--- config.mk ---
export PLATFORM = ihp-sg13g2
export DESIGN_NAME = instruction_queue
export DESIGN_NICKNAME = d
export VERILOG_FILES = /design/src/rtl/instruction_queue.sv
export SDC_FILE = /design/constraint.sdc
export NUM_CORES = 1
export LEC_CHECK = 0
export BUFFER_PORTS_ARGS = -buffer_cell sg13g2_buf_1
export CAP_MARGIN = 20
export CORE_MARGIN = 30
export CORE_UTILIZATION = 51
export CTS_BUF_LIST = sg13g2_buf_8
export CTS_CLUSTER_DIAMETER = 30
export DETAILED_ROUTE_END_ITERATION = 10
export GPL_TIMING_DRIVEN = 0
export PLACE_DENSITY = 0.74
export SYNTH_ARGS = -nofsm -noshare
export SYNTH_HDL_FRONTEND = slang
export SYNTH_SLANG_ARGS = --single-unit
--- constraint.sdc ---
create_clock -name clk -period 1.2 [get_ports clk]
set_clock_uncertainty 0.1 [all_clocks]
set_input_delay 0.24 -clock clk [delete_from_list [all_inputs] [get_ports clk]]
set_output_delay 0.24 -clock clk [all_outputs]
set_load 0.02 [all_outputs]
--- src/rtl/instruction_queue.sv ---
`default_nettype none
// ============================================================================
// Module      : instruction_queue
// Description : Show-ahead circular instruction queue between fetch and
//               decode. Holds {pc, instr} pairs, supports flush, and uses an
//               asynchronous active-low reset that also clears storage.
// Revision    : 1.0 - initial release
// ============================================================================
module instruction_queue #(
    parameter int DEPTH = 8,
    parameter int CW    = $clog2(DEPTH) + 1
) (
    input  logic          clk,
    input  logic          rst,
    input  logic [31:0]   PC,
    input  logic [31:0]   instr,
    input  logic          load_iq_fetch,
    input  logic          flush_iq_fetch,
    output logic          iq_really_full,
    output logic          iq_valid,
    output logic [31:0]   iq_pc,
    output logic [31:0]   iq_instr,
    input  logic          iq_deq,
    output logic [CW-1:0] iq_count
);

    localparam int c_AW = $clog2(DEPTH);

    logic [31:0]     r_pc_mem    [DEPTH];
    logic [31:0]     r_instr_mem [DEPTH];
    logic [c_AW-1:0] r_head;
    logic [c_AW-1:0] r_tail;
    logic [CW-1:0]   r_count;

    logic w_full;
    logic w_valid;
    logic w_enq;
    logic w_deq;

    // Status flags derive from the registered count only, so full has no
    // combinational path from any input.
    assign w_full  = (r_count == CW'(DEPTH));
    assign w_valid = (r_count != '0);

    // Flush overrides both sides; a full queue ignores loads, an empty one
    // ignores dequeues.
    assign w_enq = load_iq_fetch & ~w_full  & ~flush_iq_fetch;
    assign w_deq = iq_deq        &  w_valid & ~flush_iq_fetch;

    assign iq_really_full = w_full;
    assign iq_valid       = w_valid;
    assign iq_count       = r_count;
    assign iq_pc          = r_pc_mem[r_head];
    assign iq_instr       = r_instr_mem[r_head];

    // Entry storage: cleared only by reset, never by flush.
    always_ff @(posedge clk or negedge rst) begin
        if (!rst) begin
            for (int i = 0; i < DEPTH; i++) begin
                r_pc_mem[i]    <= '0;
                r_instr_mem[i] <= '0;
            end
        end else if (w_enq) begin
            r_pc_mem[r_tail]    <= PC;
            r_instr_mem[r_tail] <= instr;
        end
    end

    // Head/tail pointers wrap naturally because DEPTH is a power of two.
    always_ff @(posedge clk or negedge rst) begin
        if (!rst) begin
            r_head <= '0;
            r_tail <= '0;
        end else if (flush_iq_fetch) begin
            r_head <= '0;
            r_tail <= '0;
        end else begin
            if (w_enq) begin
                r_tail <= r_tail + c_AW'(1);
            end
            if (w_deq) begin
                r_head <= r_head + c_AW'(1);
            end
        end
    end

    // Occupancy count; simultaneous enqueue and dequeue leaves it unchanged.
    always_ff @(posedge clk or negedge rst) begin
        if (!rst) begin
            r_count <= '0;
        end else if (flush_iq_fetch) begin
            r_count <= '0;
        end else begin
            case ({w_enq, w_deq})
                2'b10:   r_count <= r_count + CW'(1);
                2'b01:   r_count <= r_count - CW'(1);
                default: r_count <= r_count;
            endcase
        end
    end

endmodule
`default_nettype wire

==> results of run 1 <==
-- path summary, 6_finish.rpt --
path,to,depth (start not counted)
min in group asynchronous,r_instr_mem[6]$_DFFE_PN0P_,3
worst min register to register,r_instr_mem[178]$_DFFE_PN0P_,1
worst min-delay path,r_pc_mem[96]$_DFFE_PN0P_,2
max in group asynchronous,r_pc_mem[23]$_DFFE_PN0P_,6
worst max-delay path,iq_instr[15],7
worst max register to register,r_pc_mem[62]$_DFFE_PN0P_,12
-- sequential cells by signal, summed over array words and instances, names as in the netlist --
register / count
r_head: 3
iq_count: 4
r_tail: 3
r_pc_mem: 256
r_instr_mem: 256
-- cells by family (layout without fill, tap and decap cells) --
family                 after synthesis  in the layout  share of synthesized area (%)
multiplexers                       707            707                           34.7
XOR/XNOR                             5              5                          0.164
flip-flops                         522            522                           57.6
buffers and inverters              176            871                           6.19
AND/OR/NAND/NOR                     46             46                          0.998
AO/OA/AOI/OAI                       12             12                          0.298
-- timing repair --
item,CTS,global route
pin swaps,5,7
setup buffers,45,88
hold endpoints to repair,262,16
setup endpoints to repair,648,740
cloned,0,0
gates resized for setup,451,265
hold buffers,49,7
-- synthesized netlist by cell type (6+ instances only) --
library cell,number
buf_1,88
mux4_1,128
nor2_1,8
buf_4,26
buf_8,16
buf_2,17
mux2_2,13
buf_16,26
dfrbpq_1,522
nor2b_1,7
nand2_1,7
a21oi_1,6
nand3_1,6
mux2_1,566
-- layer usage --
layer   GRT usage [%]  part of all wire [%]  routed length [µm]  vias to the layer above
Metal1              -                     -                   -                     7319
Metal2           20.4                    53               52300                     7567
Metal3           16.3                    46               45300                      228
Metal4         0.0233                   1.5                1470                       12
Metal5              0                 0.043                  43                        -
-- worst reg2reg max path, stage delays in order (launching register included) --
cell	delay, ns
dfrbpq_2	0.20
buf_16	0.08
nor2b_2	0.10
buf_2	0.09
a21oi_2	0.10
buf_2	0.10
buf_1	0.07
and4_2	0.21
buf_16	0.10
buf_16	0.09
buf_16	0.09
buf_16	0.07
mux2_1	0.16
-- power breakdown --
part           internal (mW)  switching (mW)  total (mW)
sequential              27.2            1.04        28.2
clock                   12.6            6.47        19.1
combinational           4.69            2.63        7.32
-- stage by stage --
stage                     utilization, %  hold slack, ns
after floorplan                        -           0.199
after global placement              53.0           0.208
after detailed placement            54.6           0.209
after CTS                           65.8       0.0000910
after global routing                70.2         -0.0117
final                               70.2          0.0394
-- area by class of cell --
class	count	area share [%]
Inverter	3	0.0301
Sequential cell	522	42.5
Buffer	162	5.98
Clock buffer	202	7.91
Multi-Input combinational cell	770	26.8
Timing Repair Buffer	435	16.1
Clock inverter	69	0.774
==> results.cfg, run 1 <==
[outcome]
outcome = complete, but fails checks
violations = fanout limit, setup timing

[floorplan]
io_pins = 139
die_w_um = 355
die_area_mm2 = 0.126
num_rows = 77
coreArea_mm2 = 0.0858
die_y_um = 355
n_tap_cell = 0
initial_core_util_pct = 51.7

[grt]
grt_pass1_vias = 16300
overflow = 0
grt_start_max_net_pins = 17
antenna_found_initial = 0
grt_pass1_wl_um = 133000
track_usage_pct = 9.10

[setup_path]
path_buf_inv = 5
cp_max_fo = 8
path_class = reg -> out
crit_path_max_incr_delay_ns = 0.25
reg2reg_slack_ns = -0.50
timing.rr.start = iq_count[3]$_DFFE_PN0P_
cp_common_cell = buf_8
worst_ep_required_time_ns = 0.86
arrival_ns = 1.48
cp_slowest_cell = mux4_1
cp_cell_sequence = buf_8 -> buf_16 -> buf_8 -> buf_16 -> mux4_1 -> mux2_2 -> buf_8
crit_start = r_head[0]$_DFFE_PN0P_
worst_setup_path_end_kind = primary output
worstSetupStartpointType = register
path_delay_family = buffers and inverters

[timing]
slew_violations = 0
setup_viol = 583
fmax_mhz = 550
fin_tns_setup_ns = -200.78
min_period_over_period_pct = 152
slew-limit-headroom_pct = 88.3
grt_setup_unrepaired = true
final.min_clock_period_ns = 1.82
worst_slack_ns = -0.620
tightest_slew_ns = 0.294
hold_violations = 0
drv_fanout = 1

[flow_run]
max_cap_violations = 0

[detailed_routing]
antenna_left = 0
drc = 0
routedWlPerCell_um = 45.8
vias_per_cell = 6.99
dr_total_vias = 15100
drt_wl_total_um = 99100
dr.pass1.iters = 7
drt_iter0_drc = 819

[power]
power_density_mw_per_mm2 = 906
power_leakage_nw = 2360
ir_drop_v = 0.0190
p_total_mw = 54.6

[placement]
place_area_mm2 = 0.0468
dp_slack_ns = -1.16
port_buffers = 72
dp_cells = 1723
dpl.hpwl_um = 62500
place_congestion = 0.518

[yosys]
synth.avg_cell_area_um2 = 30.2
seq_area_frac_synth_pct = 57.6
ys_warn_count = 1
postSynthCellCount = 1468
yosys-top-cells-area = dfrbpq_1, mux2_1, mux4_1, buf_16, buf_1
synth-main-ff-cell = dfrbpq_1
yosysTopAreaCell = dfrbpq_1
synth_top_area_share_pct = 57.6
ys_types = 33
ys_seq_elements = 522
syn_nets = 1537
syn-cell-area_mm2 = 0.0444

[min_path]
min_from = PC[0]
hp-class = in -> reg

[finish]
nets = 2144
diodes = 0
mostFrequentLayoutCells = mux2_1, dfrbpq_1, buf_8
multi_input_area_mm2 = 0.0161
regArea_mm2 = 0.0256
final_common_cell = mux2_1
drive_gt1_share_pct = 30.5
num-fill-cells = 3046
area_growth_pct = 35.8
finish.instance_area_mm2 = 0.0603
instances_no_fill = 2163

[clocking]
clkSinkCount = 522
clk_path_buf_depth = 4
clock_latency_ns = 0.42
root_buffer = buf_8
htreeDepth = 5
clk_pin_slew_ns = 0.03
cts-buffers-inserted = 181
tritoncts = built
(Power assumes the default switching activity.)
==> run 2, diff against run 1 <==
--- a/config.mk
+++ b/config.mk
@@ -5,15 +5,16 @@
 export SDC_FILE = /design/constraint.sdc
 export NUM_CORES = 1
 export LEC_CHECK = 0
-export BUFFER_PORTS_ARGS = -buffer_cell sg13g2_buf_1
+export ABC_AREA = 1
 export CAP_MARGIN = 20
 export CORE_MARGIN = 30
 export CORE_UTILIZATION = 51
 export CTS_BUF_LIST = sg13g2_buf_8
 export CTS_CLUSTER_DIAMETER = 30
 export DETAILED_ROUTE_END_ITERATION = 10
+export DONT_BUFFER_PORTS = 1
 export GPL_TIMING_DRIVEN = 0
-export PLACE_DENSITY = 0.74
+export PLACE_DENSITY = 0.69
 export SYNTH_ARGS = -nofsm -noshare
 export SYNTH_HDL_FRONTEND = slang
 export SYNTH_SLANG_ARGS = --single-unit
==> run 2 against run 1 <==
Effect of this change: the flow finishes with violations (hold timing, fanout limit, setup timing); register-to-register slack got worse by 0.39 ns; non-clock buffer count increased by 52; combinational power grew 130%; hold slack worse by 0.16 ns; total power up 26%; count of clock-buffer cells in the layout grew 14; die area down 1.7%; core utilization increased by 6.8 points; sequential power increased by 11%; setup slack lost 0.40 ns; fmax is 18% lower; critical path type unchanged.
==> results.cfg, run 2 <==
[placement]
port_buffers = 0
dpl.hpwl_um = 104000
place_congestion = 0.510
dp_cells = 2666
place_area_mm2 = 0.0464

[power]
power_leakage_nw = 2090
ir_drop_v = 0.0215
p_total_mw = 69.1
power_density_mw_per_mm2 = 1060

[detailed_routing]
dr.pass1.iters = 5
antenna_left = 0
routedWlPerCell_um = 56.0
drt_iter0_drc = 3778
vias_per_cell = 8.17
drc = 0
dr_total_vias = 26200
drt_wl_total_um = 180000

[floorplan]
num_rows = 77
die_w_um = 352
initial_core_util_pct = 51.2
n_tap_cell = 0
coreArea_mm2 = 0.0848
io_pins = 139
die_area_mm2 = 0.124
die_y_um = 352

[clocking]
htreeDepth = 5
clk_pin_slew_ns = 0.03
clock_latency_ns = 0.44
tritoncts = built
clk_path_buf_depth = 4
cts-buffers-inserted = 187
clkSinkCount = 522
root_buffer = buf_8

[yosys]
synth_top_area_share_pct = 58.9
ys_types = 25
syn_nets = 2545
synth_most_common_cell = o21ai_1
yosys-top-cells-area = dfrbpq_1, o21ai_1, nand2_1, buf_4, a221oi_1
yosysTopAreaCell = dfrbpq_1
postSynthCellCount = 2476
ys_seq_elements = 522
synth-main-ff-cell = dfrbpq_1
synth.avg_cell_area_um2 = 17.5
seq_area_frac_synth_pct = 58.9
synth_common_cells = o21ai_1, nand2_1, dfrbpq_1, inv_1, buf_4
ys_warn_count = 1
syn-cell-area_mm2 = 0.0434

[timing]
setup_viol = 744
drv_fanout = 3
min_period_over_period_pct = 185
slew_violations = 0
fmax_mhz = 450
grt_setup_unrepaired = true
slew-limit-headroom_pct = 49.3
hold_ws_ns = -0.116
fin_tns_setup_ns = -422.59
tightest_slew_ns = 1.27
worst_slack_ns = -1.02
final.min_clock_period_ns = 2.22
hold_violations = 60

[finish]
diodes = 0
num-fill-cells = 2713
multi_input_area_mm2 = 0.0153
regArea_mm2 = 0.0256
finish.instance_area_mm2 = 0.0653
drive_gt1_share_pct = 29.1
nets = 3182
area_growth_pct = 50.3
instances_no_fill = 3212
final_common_cell = o21ai_1
mostFrequentLayoutCells = o21ai_1, dfrbpq_1, nand2_1

[setup_path]
path_class = reg -> out
reg2reg_slack_ns = -0.89
worst_ep_required_time_ns = 0.86
arrival_ns = 1.88
worstSetupStartpointType = register
cp_max_fo = 7
worst_setup_path_end_kind = primary output

[outcome]
violations = hold timing, fanout limit, setup timing
outcome = complete, but fails checks

[flow_run]
max_cap_violations = 0

[grt]
grt_pass1_vias = 22900
antenna_found_initial = 0
overflow = 0
grt_pass1_wl_um = 219000
grt_start_max_net_pins = 523
track_usage_pct = 16.5

[min_path]
hp-class = in -> async
run 2: cell count changes after synthesis, moves of 88 or more:
cell	change
mux4_1	-128
o21ai_1	+574
inv_1	+132
mux2_1	-532
nand2b_1	+88
a221oi_1	+94
nand2_1	+523
run 2: cells by family (layout without fill, tap and decap cells):
family | Yosys count | count (layout) | share of synthesized area (%)
buf+inv | 338 | 1074 | 7.13
xor+xnor | 1 | 1 | 0.0334
compound gates | 839 | 839 | 19.1
simple gates | 742 | 742 | 13.4
mux | 34 | 34 | 1.42
flops | 522 | 522 | 58.9
run 2: worst paths after layout:
check                                          start  cells after the start                      endpoint
min in group clk           r_pc_mem[232]$_DFFE_PN0P_                      2     r_pc_mem[232]$_DFFE_PN0P_
min reg2reg                r_pc_mem[232]$_DFFE_PN0P_                      2     r_pc_mem[232]$_DFFE_PN0P_
min                                              rst                      0  r_instr_mem[120]$_DFFE_PN0P_
max                            r_head[1]$_DFFE_PN0P_                     10                  iq_instr[31]
max reg2reg                  iq_count[3]$_DFFE_PN0P_                     18   r_instr_mem[62]$_DFFE_PN0P_
max in group asynchronous                        rst                      1     r_pc_mem[247]$_DFFE_PN0P_
run 2: critical path, cell delays in order (launching register included):
cell	delay, ns
dfrbpq_2	0.24
buf_1	0.12
nand2_2	0.10
inv_4	0.07
buf_16	0.09
buf_16	0.07
buf_16	0.07
buf_16	0.07
buf_1	0.09
a22oi_1	0.11
a22oi_1	0.40
run 2: stage by stage:
step / utilization, % / setup WS, ns
2_1_floorplan: - / -0.0531
3_3_place_gp: 53.1 / -1.18
3_5_place_dp: 54.7 / -1.72
4_1_cts: 71.6 / -0.807
5_1_grt: 77.0 / -1.13
6_report: 77.0 / -1.02
run 2: routing by layer:
metal / up-vias / wire length, µm / global-route usage (%)
Metal1: 10300 / - / -
Metal5: - / 3520 / 0.504
Metal4: 246 / 31500 / 4.20
Metal3: 2934 / 73100 / 26.0
Metal2: 12700 / 71600 / 36.6
run 2: cell type report:
type,instances,area share (%)
buffer,186,9.24
clock buffer,216,7.80
clock inverter,72,0.759
inverter,137,1.21
multi-input combinational,1616,23.5
sequential,522,39.2
timing repair buffer,463,18.3
run 2: repair_timing:
item | in CTS | in global routing
hold endpoints to repair | 518 | 22
endpoints found under the setup margin | 584 | 862
hold buffers | 67 | 1
setup buffers | 99 | 122
resized for setup | 831 | 384
pin swaps | 99 | 83
run 2: power breakdown:
| group | switching (mW) | total [mW] | internal [mW] |
|---|---|---|---|
| logic | 9.69 | 17.0 | 7.34 |
| clock network | 7.26 | 20.7 | 13.5 |
| registers | 1.89 | 31.3 | 29.4 |
